`config.mk`:
```
export PLATFORM = ihp-sg13g2
export DESIGN_NAME = zoom_button_conditioner
export DESIGN_NICKNAME = d
export VERILOG_FILES = /design/src/rtl/zoom_pkg.sv /design/src/rtl/zoom_debounce_channel.sv /design/src/rtl/zoom_button_conditioner.sv
export SDC_FILE = /design/constraint.sdc
export NUM_CORES = 1
export LEC_CHECK = 0
export BUFFER_PORTS_ARGS = -buffer_cell sg13g2_buf_2
export CORE_ASPECT_RATIO = 0.75
export CORE_MARGIN = 22
export CORE_UTILIZATION = 28
export CTS_CLUSTER_SIZE = 7
export DETAILED_ROUTE_END_ITERATION = 10
export MAX_ROUTING_LAYER = Metal4
export SETUP_SLACK_MARGIN = 0.4
export SYNTH_ARGS = -nofsm -noshare
export SYNTH_HDL_FRONTEND = slang
export SYNTH_SLANG_ARGS = --single-unit
```
`constraint.sdc`:
```
create_clock -name CLK -period 3.93 [get_ports CLK]
set_input_delay 0.5895 -clock CLK [delete_from_list [all_inputs] [get_ports CLK]]
set_output_delay 0.5895 -clock CLK [all_outputs]
set_load 0.005 [all_outputs]
```
`src/rtl/zoom_pkg.sv`:
```
// Shared encodings for the zoom datapath: algorithm select, image state and debounce FSM states.
package zoom_pkg;

   typedef enum logic [1:0] {
      ALG_NN = 2'd0,
      ALG_PR = 2'd1,
      ALG_DC = 2'd2,
      ALG_BA = 2'd3
   } alg_e;

   typedef enum logic [1:0] {
      DEFAULT  = 2'd0,
      ENLARGED = 2'd1,
      REDUCED  = 2'd2
   } img_state_e;

   typedef enum logic [2:0] {
      ARMING      = 3'd0,
      RELEASED    = 3'd1,
      PRESS_CHK   = 3'd2,
      PRESSED     = 3'd3,
      RELEASE_CHK = 3'd4
   } deb_state_e;

endpackage

```
`src/rtl/zoom_debounce_channel.sv`:
```
// One button channel: 2-flop synchronizer, polarity normalisation, debounce FSM and commit strobe.
// With ZOOM_AUTOREPEAT_EN defined, also exports held_c (channel sitting in PRESSED).
module zoom_debounce_channel
   import zoom_pkg::*;
#(
   parameter int unsigned DEBOUNCE_CYCLES = 500000,
   parameter bit          BTN_ACTIVE_LOW  = 1'b1
) (
   input  logic CLK,
   input  logic RESET,
   input  logic key,
   output logic level,
`ifdef ZOOM_AUTOREPEAT_EN
   output logic held_c,
`endif
   output logic commit
);

   localparam int unsigned CW   = $clog2(DEBOUNCE_CYCLES + 1);
   localparam logic [CW-1:0] LAST = CW'(DEBOUNCE_CYCLES - 1);
   localparam logic [CW-1:0] FULL = CW'(DEBOUNCE_CYCLES);

   logic          sync1;
   logic          sync2;
   logic          p;
   logic [CW-1:0] cnt;
   logic [CW-1:0] cnt_inc;
   deb_state_e    state;

   assign p       = sync2 ^ BTN_ACTIVE_LOW;
   assign cnt_inc = (cnt == FULL) ? cnt : cnt + CW'(1);

`ifdef ZOOM_AUTOREPEAT_EN
   assign held_c = (state == PRESSED);
`endif

   // Count is compared against DEBOUNCE_CYCLES-1 because the current sample completes the run.
   always_ff @(posedge CLK) begin
      if (RESET) begin
         sync1  <= BTN_ACTIVE_LOW;
         sync2  <= BTN_ACTIVE_LOW;
         state  <= ARMING;
         cnt    <= '0;
         level  <= 1'b0;
         commit <= 1'b0;
      end else begin
         sync1  <= key;
         sync2  <= sync1;
         commit <= 1'b0;
         case (state)
            ARMING: begin
               if (p) begin
                  cnt <= '0;
               end else if (cnt >= LAST) begin
                  state <= RELEASED;
                  cnt   <= '0;
               end else begin
                  cnt <= cnt_inc;
               end
            end
            RELEASED: begin
               if (p) begin
                  state <= PRESS_CHK;
                  cnt   <= CW'(1);
               end
            end
            PRESS_CHK: begin
               if (!p) begin
                  state <= RELEASED;
                  cnt   <= '0;
               end else if (cnt >= LAST) begin
                  state  <= PRESSED;
                  level  <= 1'b1;
                  commit <= 1'b1;
                  cnt    <= '0;
               end else begin
                  cnt <= cnt_inc;
               end
            end
            PRESSED: begin
               if (!p) begin
                  state <= RELEASE_CHK;
                  cnt   <= CW'(1);
               end
            end
            RELEASE_CHK: begin
               if (p) begin
                  state <= PRESSED;
                  cnt   <= '0;
               end else if (cnt >= LAST) begin
                  state <= RELEASED;
                  level <= 1'b0;
                  cnt   <= '0;
               end else begin
                  cnt <= cnt_inc;
               end
            end
            default: begin
               state <= ARMING;
               level <= 1'b0;
               cnt   <= '0;
            end
         endcase
      end
   end

endmodule

```
`src/rtl/zoom_button_conditioner.sv`:
```
// Conditions the select and zoom buttons into single-cycle pulses with ENABLE gating and collision arbitration.
// Optional select auto-repeat is built when ZOOM_AUTOREPEAT_EN is defined.
module zoom_button_conditioner
   import zoom_pkg::*;
#(
   parameter int unsigned DEBOUNCE_CYCLES = 500000,
   parameter bit          BTN_ACTIVE_LOW  = 1'b1,
   parameter int unsigned REPEAT_DELAY    = 25000000,
   parameter int unsigned REPEAT_PERIOD   = 10000000
) (
   input  logic       CLK,
   input  logic       RESET,
   input  logic       KEY_SELECT,
   input  logic       KEY_ZOOM,
   input  logic       ENABLE,
   output logic       SELECT,
   output logic       zoom_requested,
   output logic [1:0] BTN_LEVEL
);

   if (DEBOUNCE_CYCLES < 2 || REPEAT_DELAY == 0 || REPEAT_PERIOD == 0) begin : g_bad_cfg
      $error("zoom_button_conditioner: illegal parameter set");
   end

   logic lvl_sel;
   logic lvl_zoom;
   logic sel_commit;
   logic zoom_commit;
   logic zoom_pend;
   logic sel_req_c;
   logic sel_fire_c;
   logic zoom_cand_c;

`ifdef ZOOM_AUTOREPEAT_EN
   logic sel_held_c;
`endif

   zoom_debounce_channel #(
      .DEBOUNCE_CYCLES (DEBOUNCE_CYCLES),
      .BTN_ACTIVE_LOW  (BTN_ACTIVE_LOW)
   ) u_sel (
      .CLK    (CLK),
      .RESET  (RESET),
      .key    (KEY_SELECT),
      .level  (lvl_sel),
`ifdef ZOOM_AUTOREPEAT_EN
      .held_c (sel_held_c),
`endif
      .commit (sel_commit)
   );

   zoom_debounce_channel #(
      .DEBOUNCE_CYCLES (DEBOUNCE_CYCLES),
      .BTN_ACTIVE_LOW  (BTN_ACTIVE_LOW)
   ) u_zoom (
      .CLK    (CLK),
      .RESET  (RESET),
      .key    (KEY_ZOOM),
      .level  (lvl_zoom),
`ifdef ZOOM_AUTOREPEAT_EN
      .held_c (),
`endif
      .commit (zoom_commit)
   );

   assign BTN_LEVEL = {lvl_zoom, lvl_sel};

`ifdef ZOOM_AUTOREPEAT_EN
   localparam int unsigned RPT_MAX = (REPEAT_DELAY > REPEAT_PERIOD) ? REPEAT_DELAY : REPEAT_PERIOD;
   localparam int unsigned HW      = $clog2(RPT_MAX + 1);

   logic [HW-1:0] hold_cnt;
   logic          first_rpt;
   logic          rpt_c;

   // hold_cnt is 0 in the commit cycle, so the first repeat lands REPEAT_DELAY cycles after it.
   assign rpt_c = sel_held_c &&
                  (hold_cnt == (first_rpt ? HW'(REPEAT_DELAY) : HW'(REPEAT_PERIOD)));

   always_ff @(posedge CLK) begin
      if (RESET || !sel_held_c) begin
         hold_cnt  <= '0;
         first_rpt <= 1'b1;
      end else if (rpt_c) begin
         hold_cnt  <= HW'(1);
         first_rpt <= 1'b0;
      end else begin
         hold_cnt <= hold_cnt + HW'(1);
      end
   end

   assign sel_req_c = sel_commit | rpt_c;
`else
   assign sel_req_c = sel_commit;
`endif

   assign sel_fire_c  = sel_req_c & ENABLE;
   assign zoom_cand_c = zoom_pend | (zoom_commit & ENABLE);

   // Select wins a same-cycle collision; zoom is parked for one cycle in zoom_pend.
   always_ff @(posedge CLK) begin
      if (RESET) begin
         SELECT         <= 1'b0;
         zoom_requested <= 1'b0;
         zoom_pend      <= 1'b0;
      end else if (sel_fire_c) begin
         SELECT         <= 1'b1;
         zoom_requested <= 1'b0;
         zoom_pend      <= zoom_cand_c;
      end else begin
         SELECT         <= 1'b0;
         zoom_requested <= zoom_cand_c;
         zoom_pend      <= 1'b0;
      end
   end

endmodule

```
* Word-level counts from Yosys, hierarchy flattened
Cells that the tools add are included.
** Operators by class
- Add/subtract/negate cells :: 2
- $lt $le $gt $ge :: 2
- Equal/unequal tests :: 26
- Muxes and demuxes :: 43
- Bitwise gates (word level) :: 8
- Reduce and logical (&&, ||, !) cells :: 16
** Operator list (number)
- $mux W19 :: 12
- $pmux W19 S4 :: 2
- $mux W3 :: 14
- $add A19 B1 Y19 const B :: 2
- $eq A19 B19 Y1 const B :: 2
- $ge A19 B19 Y1 const B :: 2
- $pmux W3 S5 :: 2
- $ne A2 B1 Y1 const B :: 10
- $eq A3 B2 Y1 const B :: 4
- $reduce_or A3 Y1 :: 4
- $mux W1 :: 11
- $reduce_and A5 Y1 :: 2
- $ne A2 B2 Y1 const B :: 4
- $reduce_and A4 Y1 :: 2
- $reduce_or A2 Y1 :: 4
- $eq A3 B1 Y1 const B :: 2
- $eq A3 B3 Y1 const B :: 2
- $logic_not A3 Y1 :: 2
- $ne A3 B1 Y1 const B :: 2
- $pmux W1 S3 :: 2
- $not A1 Y1 :: 5
- $reduce_and A2 Y1 :: 2
- $and A1 B1 Y1 :: 2
- $or A1 B1 Y1 :: 1
** Storage, ports and cells
- Flip-flop bits (word level) :: 55
- Input bits :: 5
- Output and inout port bits :: 4
- Logic and storage cells :: 112

* Longest topological paths before layout
Gate-level depths: netlist of run 1.
- Word-level depth :: 5
- Mapped depth :: 9
- Depth with buffers taken out :: 6

* Modules after synthesis
From an unflattened synthesis of run 1, not the netlist that was laid out.
** Second synthesis, totals
- Cells, all modules :: 330
- Area, all modules :: 5659.0 um^2
** Modules (own cells, without submodules)
- zoom_debounce_channel at u_sel :: times used 1, cells an instance 166, area each 2821.3 um^2, seq. area each 1273.7 um^2
- zoom_debounce_channel at u_zoom :: times used 1, cells an instance 151, area each 2594.6 um^2, seq. area each 1273.7 um^2
- zoom_button_conditioner :: times used 1, cells an instance 13, area each 243.1 um^2, seq. area each 147.0 um^2

* Least setup slack after synthesis of run 1
OpenSTA, ideal clock, no wires.
- Path type :: input to register
- From :: input port RESET
- To :: register u_sel.cnt[8]
- Library setup time :: 121 ps
- Arrival time :: 1232 ps
- Path slack :: 2576 ps
- Cell stages on the path :: 8
- Buffers on the path :: 3
- Cell sequence :: buf_8 > inv_2 > nand2_1 > nor3_1 > a22oi_1 > buf_2 > buf_2 > nor2_1
** RTL lines
- start: declaration :: RTL line zoom_button_conditioner.sv:12 : input logic RESET,
- end signal: assignment :: RTL line zoom_debounce_channel.sv:58 : cnt <= cnt_inc;
- end signal: assignment :: RTL line zoom_debounce_channel.sv:77 : cnt <= cnt_inc;
- end signal: assignment :: RTL line zoom_debounce_channel.sv:95 : cnt <= cnt_inc;
- end: declaration :: RTL line zoom_debounce_channel.sv:26 : logic [CW-1:0] cnt;

* Final worst setup path of run 1
- From :: register u_zoom.cnt[0]
- To :: register u_zoom.cnt[12]
** On the way
- Cells in the longest elaborated chain, start to end :: 5
- Elaborated cells on any way between the ends :: 8
- Those cells by class :: add/sub: 1; order compare: 1; eq/ne: 1; mux: 5
** RTL lines
- start: declaration :: RTL line zoom_debounce_channel.sv:26
- start signal: assignment :: RTL line zoom_debounce_channel.sv:58
- start signal: assignment :: RTL line zoom_debounce_channel.sv:77
- start signal: assignment :: RTL line zoom_debounce_channel.sv:95
- $add A19 B1 Y19 / $eq A19 B19 Y1 (equally long branches) :: RTL line zoom_debounce_channel.sv:31 : assign cnt_inc = (cnt == FULL) ? cnt : cnt + CW'(1);
- $mux W19 :: RTL line zoom_debounce_channel.sv:31
- $mux W19 * :: RTL line zoom_debounce_channel.sv:54, zoom_debounce_channel.sv:71, zoom_debounce_channel.sv:90
- $mux W19, on equally long branches :: RTL line zoom_debounce_channel.sv:68, zoom_debounce_channel.sv:87
- $pmux W19 S4 * :: RTL line zoom_debounce_channel.sv:50 : case (state)
Mark *: on every way between the ends. The rest lies on a longest branch, timed or not.
A chain may end at the register's enable or synchronous reset.

==> key figures, run 1 <==
Run status
  – Status: completed

Placed design
  – Placer Congestion: 0.560
  – IO Port Bufs: 8
  – Placed insts: 368
  – Dpl ws: 2.41 ns
  – Final HPWL from detailed placement: 5.68 mm

STA
  – Worst relative slew slack: 0.885
  – PnR worst setup slack: 2.42 ns
  – Final Hold Fails: 0
  – Crit share post-route: 0.385
  – Pins over their fanout limit: 0
  – Fmax: 661 MHz
  – Max Clock Skew: 0.00279 ns
  – Worst-margin pin slew: 0.288 ns
  – Count of pins over their slew limit: 0
  – Final setup fails: 0
  – Min Tclk post-route: 1.51 ns
  – Final setup TNS: 0 ns
  – RSZ-0062 raised after global routing: no

CTS
  – PostCTS Resize Cnt: 0
  – # clock sinks: 55
  – CTS Buf Count: 9
  – CTS root buffer: buf_8
  – Setup Buffers After CTS: 0
  – Clock Latency Late Sink: 0.17 ns
  – Post-CTS Hold Fix Bufs: 0
  – Clk slew on worst S/H paths: 0.03 ns
  – H-tree depth: 3
  – TritonCTS clock tree: built
  – CTS Buffer Depth: 2

Synth
  – Cells after synthesis: 307
  – Synth warn: 1
  – Mean area per synthesized cell: 16.9 µm²
  – Flops & latches, synth: 55
  – Mapped cell area: 5180 µm²
  – Post-synthesis sequential area ratio: 0.520
  – Yosys cell types: 36

Detailed routing
  – Final ANT Viol Nets: 0
  – DRC: 0
  – Routed vias: 2171
  – Routed length on Metal3: 3.55 mm
  – Metal4 wire length: 213 µm
  – Drt wl/cell: 19.9 µm
  – Iteration-0 DRC Markers: 70
  – Metal2 WL: 3.76 mm
  – First-pass detailed-route iteration total: 4
  – Vias per cell: 5.74
  – Top Layer Used: Metal4
  – Drt total wl: 7.53 mm

Die
  – DIE WIDTH: 201 µm
  – Well-Tap Cells: 0
  – Row cnt: 30
  – I/O pins: 9
  – Die area: 32500 µm²
  – Core Area: 17800 µm²
  – Initial core utilization: 0.291
  – Die Height: 162 µm

Critical path
  – Critical Path RT: 3.98 ns
  – Critical Path, Cell by Cell: and3_1 -> a221oi_1 -> a21oi_2 -> nor2_2 -> o21ai_1 -> buf_1 -> nor2_1
  – Worst EP arrival: 1.56 ns
  – Top delay family on crit path: compound AO/OA/AOI/OAI gates
  – Critical path type: reg -> reg
  – CP peak stage delay: 0.23 ns
  – Nature of the critical path endpoint: register
  – Startpoint types: register
  – Worst path depth: 7
  – Register-to-Register Path Depth: 7
  – Crit-path slowest cell: dfrbpq_1
  – Largest fanout on the critical path: 8
  – WP buf/inv: 1

Global route
  – Total GRT Usage: 0.0452
  – Initial antenna violation count: 0
  – Largest net degree at the start of global routing: 9
  – First-pass GRT wire length: 12.5 mm
  – Vias in the first global route: 2254
  – Grt ovf: 0

Min path
  – Worst Hold Path Cells: 1
  – Worst min-delay path class: reg -> reg

Layout
  – Share of post-route cells with drive strength above 1: 0.0635
  – # diodes: 0
  – Layout area overhead: 12.3%
  – Final cell count without fillers: 378
  – Nets@finish: 384
  – FILL cells: 1159
  – Most frequent cells in the layout: 55 x dfrbpq_1, 55 x tiehi, 49 x nor2_1, 24 x o21ai_1, 17 x xor2_1

Pwr
  – Max rail drop VDD: 0.922 mV
  – Power Density: 192 nW/µm²
  – Leak: 769 nW

Run
  – Max cap viols: 0
[synth_stat cells, drive strengths merged]
library cell / n / area (µm²)
nor3: 14 / 134
nand3: 12 / 109
xnor2: 15 / 218
a221oi: 1 / 14.5
nand2b: 9 / 81.6
or3: 2 / 25.4
tiehi: 1 / 7.26
inv: 14 / 78.0
mux2: 1 / 20.0
buf: 12 / 127
a21o: 1 / 12.7
nor2: 50 / 367
nor4: 4 / 54.4
xor2: 17 / 247
nand3b: 8 / 102
or4: 1 / 14.5
and3: 5 / 63.5
a21oi: 13 / 123
dfrbpq: 55 / 2690
o21ai: 24 / 218
nand2: 16 / 116
a22oi: 2 / 21.7
and2: 4 / 36.3
nand4: 8 / 87.1
or2: 7 / 63.5
and4: 8 / 118
nor2b: 3 / 27.2
[report_power, final]
part / internal [mW] / switching [mW]
combinational: 0.0141 / 0.0273
clock: 0.169 / 0.130
sequential: 0.766 / 0.00689
[stage by stage]
step,power (mW),utilization,hold slack (ns),cell area (µm²)
2_1_floorplan,0.812,-,0.260,5570
3_3_place_gp,0.820,0.314,0.269,5600
3_5_place_dp,0.821,0.314,0.271,5600
4_1_cts,1.12,0.327,0.283,5820
5_1_grt,1.15,0.327,0.295,5820
6_report,1.11,0.327,0.282,5820
[metal layers]
metal,up-vias,global-route usage
Metal1,1175,-
Metal2,934,0.0780
Metal3,62,0.0549
Metal4,0,0
Metal5,-,-
[cells by family (layout without fill, tap and decap cells)]
kind of cell,Yosys count,count (layout),synth area share
mux,1,1,0.00385
xor+xnor,32,32,0.0897
buf+inv,26,43,0.0396
flops,55,55,0.520
compound gates,41,41,0.0753
simple gates,151,151,0.270
other cells,1,55,0.00140
[area by class of cell]
cell class,instances,area [µm²],share of cell area
Inverter,14,78.0,0.0134
Multi-Input combinational cell,225,2270,0.391
Tie cell,55,399,0.0686
Clock buffer,9,212,0.0365
Timing Repair Buffer,19,152,0.0262
Clock inverter,1,5.44,0.000936
Sequential cell,55,2690,0.463
[worst register-to-register path, delay by kind of cell (launching register included)]
kind / cells / stage delay (ns)
AO/OA/AOI/OAI: 3 / 0.57
buffers and inverters: 1 / 0.20
flip-flops: 1 / 0.23
AND/OR/NAND/NOR: 3 / 0.39
[registers in the layout, summed over array words and instances (netlist names)]
| register | count |
|---|---|
| SELECT | 1 |
| u_sel.cnt | 19 |
| u_sel.commit | 1 |
| u_sel.level | 1 |
| u_sel.state | 3 |
| u_sel.sync1 | 1 |
| u_sel.sync2 | 1 |
| u_zoom.cnt | 19 |
| u_zoom.commit | 1 |
| u_zoom.level | 1 |
| u_zoom.state | 3 |
| u_zoom.sync1 | 1 |
| u_zoom.sync2 | 1 |
| zoom_pend | 1 |
| zoom_requested | 1 |
[worst paths after layout]
kind	startpoint	end	slack, ns
worst max register to register	u_zoom.cnt[0]$_SDFFE_PP0P_	u_zoom.cnt[12]$_SDFFE_PP0P_	2.42
worst min register to register	u_sel.sync1$_SDFF_PP1_	u_sel.sync2$_SDFF_PP1_	0.28
worst min-delay path	u_sel.sync1$_SDFF_PP1_	u_sel.sync2$_SDFF_PP1_	0.28
worst max-delay path	u_zoom.cnt[0]$_SDFFE_PP0P_	u_zoom.cnt[12]$_SDFFE_PP0P_	2.42
(Power assumes the default switching activity.)
==> inputs of run 2 (changes only) <==
clock period = 1.5 ns   (was 3.93 ns; I/O delays follow)
==> key figures, run 2 (synthesis results as in run 1) <==
Run status
  – Status: completed

STA
  – Final Hold Fails: 0 (unchanged)
  – Worst relative slew slack: 0.905 (+0.0198)
  – Final setup TNS: 0 ns (unchanged)
  – Min Tclk post-route: 1.22 ns (-0.292 ns)
  – RSZ-0062 raised after global routing: yes
  – Crit share post-route: 0.814 (+0.429)
  – Count of pins over their slew limit: 0 (unchanged)
  – Pins over their fanout limit: 0 (unchanged)
  – Final setup fails: 0 (unchanged)
  – Worst-margin pin slew: 0.238 ns (-0.0496 ns)
  – Max Clock Skew: 0.00594 ns (+0.00315 ns)
  – Fmax: 819 MHz (+24%)

Pwr
  – Leak: 720 nW (-6.4%)
  – Power Density: 454 nW/µm² (+140%)
  – Max rail drop VDD: 4.86 mV (+430%)

Critical path
  – R2R Setup Slk: 0.28 ns (-2.14 ns)
  – Nature of the critical path endpoint: register
  – Worst EP arrival: 1.28 ns (-0.28 ns)
  – CP peak stage delay: 0.20 ns (-0.03 ns)
  – Crit-path slowest cell: or4_1
  – Critical path type: reg -> reg
  – Largest fanout on the critical path: 5 (-3)
  – Startpoint types: register
  – CP dominant cell by count: nor2_2
  – Critical Path, Cell by Cell: or4_1 -> a221oi_1 -> a21oi_2 -> nor2_2 -> o21ai_1 -> buf_2 -> nor2_2
  – Critical Path RT: 1.56 ns (-2.42 ns)

Layout
  – Most common cell after layout, fill and taps aside: buf_1
  – Layout area overhead: 29.4%
  – Most frequent cells in the layout: 57 x buf_1, 55 x tiehi, 32 x nor2_2, 28 x dfrbpq_1, 27 x dfrbpq_2
  – Nets@finish: 443 (+15%)
  – # diodes: 0 (unchanged)
  – Share of post-route cells with drive strength above 1: 0.253 (+0.189)
  – Design area: 6700 µm² (+15%)
  – Biggest regs: u_sel.cnt x19, u_zoom.cnt x19

Die
  – Row cnt: 30 (unchanged)
  – I/O pins: 9 (unchanged)
  – DIE WIDTH: 201 µm (unchanged)
  – Die area: 32500 µm² (unchanged)
  – Core Area: 17800 µm² (unchanged)
  – Die Height: 162 µm (unchanged)
  – Initial core utilization: 0.291 (unchanged)
  – Well-Tap Cells: 0 (unchanged)

Detailed routing
  – Metal4 wire length: 91 µm (-57%)
  – Routed vias: 2315 (+6.6%)
  – Final ANT Viol Nets: 0 (unchanged)
  – DRC: 0 (unchanged)
  – Drt wl/cell: 18.6 µm (-6.6%)
  – First-pass detailed-route iteration total: 4 (unchanged)
  – Drt total wl: 8.24 mm (+9.4%)
  – Vias per cell: 5.23 (-9.0%)
  – Metal2 WL: 4.46 mm (+19%)
  – Iteration-0 DRC Markers: 106 (+51%)
  – Routed length on Metal3: 3.68 mm (+3.6%)

CTS
  – # clock sinks: 55 (unchanged)
  – H-tree depth: 3 (unchanged)
  – TritonCTS clock tree: built
  – Post-CTS Hold Fix Bufs: 0 (unchanged)
  – Clock Latency Late Sink: 0.18 ns (about the same)
  – CTS root buffer: buf_8
  – CTS Buf Count: 9 (unchanged)
  – CTS Buffer Depth: 2 (unchanged)
  – Clk slew on worst S/H paths: 0.03 ns (about the same)

Global route
  – First-pass GRT wire length: 13.3 mm (+6.6%)
  – Grt ovf: 0 (unchanged)
  – Initial antenna violation count: 0 (unchanged)
  – Vias in the first global route: 2365 (+4.9%)
  – Total GRT Usage: 0.0484 (+0.00327)
  – Largest net degree at the start of global routing: 9 (unchanged)

Placed design
  – Area after DPL: 5720 µm² (+2.2%)
  – Final HPWL from detailed placement: 5.52 mm (-2.7%)
  – IO Port Bufs: 8 (unchanged)
  – Placer Congestion: 0.553 (-1.2%)

Run
  – Max cap viols: 0 (unchanged)

Min path
  – Worst min-delay path class: in -> reg
## run 2: final timing paths
path,start,endpoint,depth (start not counted)
setup reg to reg,u_zoom.cnt[10]$_SDFFE_PP0P_,u_zoom.cnt[6]$_SDFFE_PP0P_,7
hold reg to reg,u_sel.sync1$_SDFF_PP1_,u_sel.sync2$_SDFF_PP1_,1
setup / recovery,u_zoom.cnt[10]$_SDFFE_PP0P_,u_zoom.cnt[6]$_SDFFE_PP0P_,7
hold / removal,KEY_SELECT,u_sel.sync1$_SDFF_PP1_,2
## run 2: power breakdown
| part | total (mW) | internal [mW] | switching, mW |
|---|---|---|---|
| clock network | 0.851 | 0.489 | 0.362 |
| registers | 2.03 | 2.01 | 0.0133 |
| logic | 0.167 | 0.0723 | 0.0944 |
| total | 3.05 | 2.58 | 0.469 |
## run 2: metal layers
layer   track usage  up-vias  part of all wire
Metal5            -        -                 0
Metal4            0        0             0.011
Metal3       0.0593       21              0.45
Metal2       0.0831      994              0.54
Metal1            -     1300                 -
## run 2: what timing repair did
item,CTS,global route
setup buffers,41,11
gates resized for setup,42,34
setup endpoints to repair,45,46
pin swaps,27,35
## run 2: critical path, delay by kind of cell, from the launching register on
kind,cells,cell delay [ns]
compound gates,3,0.42
flops,1,0.18
simple gates,3,0.37
buf+inv,1,0.13
## run 2: through the flow
step | util | instances | worst slack, ns | total power, mW | hold WS, ns
2_1_floorplan | - | 361 | 0.256 | 2.14 | 0.260
3_3_place_gp | 0.321 | 375 | 0.154 | 2.16 | 0.270
3_5_place_dp | 0.321 | 375 | 0.151 | 2.16 | 0.275
4_1_cts | 0.364 | 432 | 0.297 | 3.05 | 0.194
5_1_grt | 0.377 | 443 | 0.191 | 3.14 | 0.181
6_report | 0.377 | 443 | 0.280 | 3.05 | 0.208
## run 2: cell type report
type	instances	area, µm²
clock buffers	15	256
clock inverters	1	5.44
fillers	1148	11100
inverters	14	78.0
multi-input cells	225	2460
flip-flops and latches	55	2740
tie cells	55	399
repair buffers	78	757
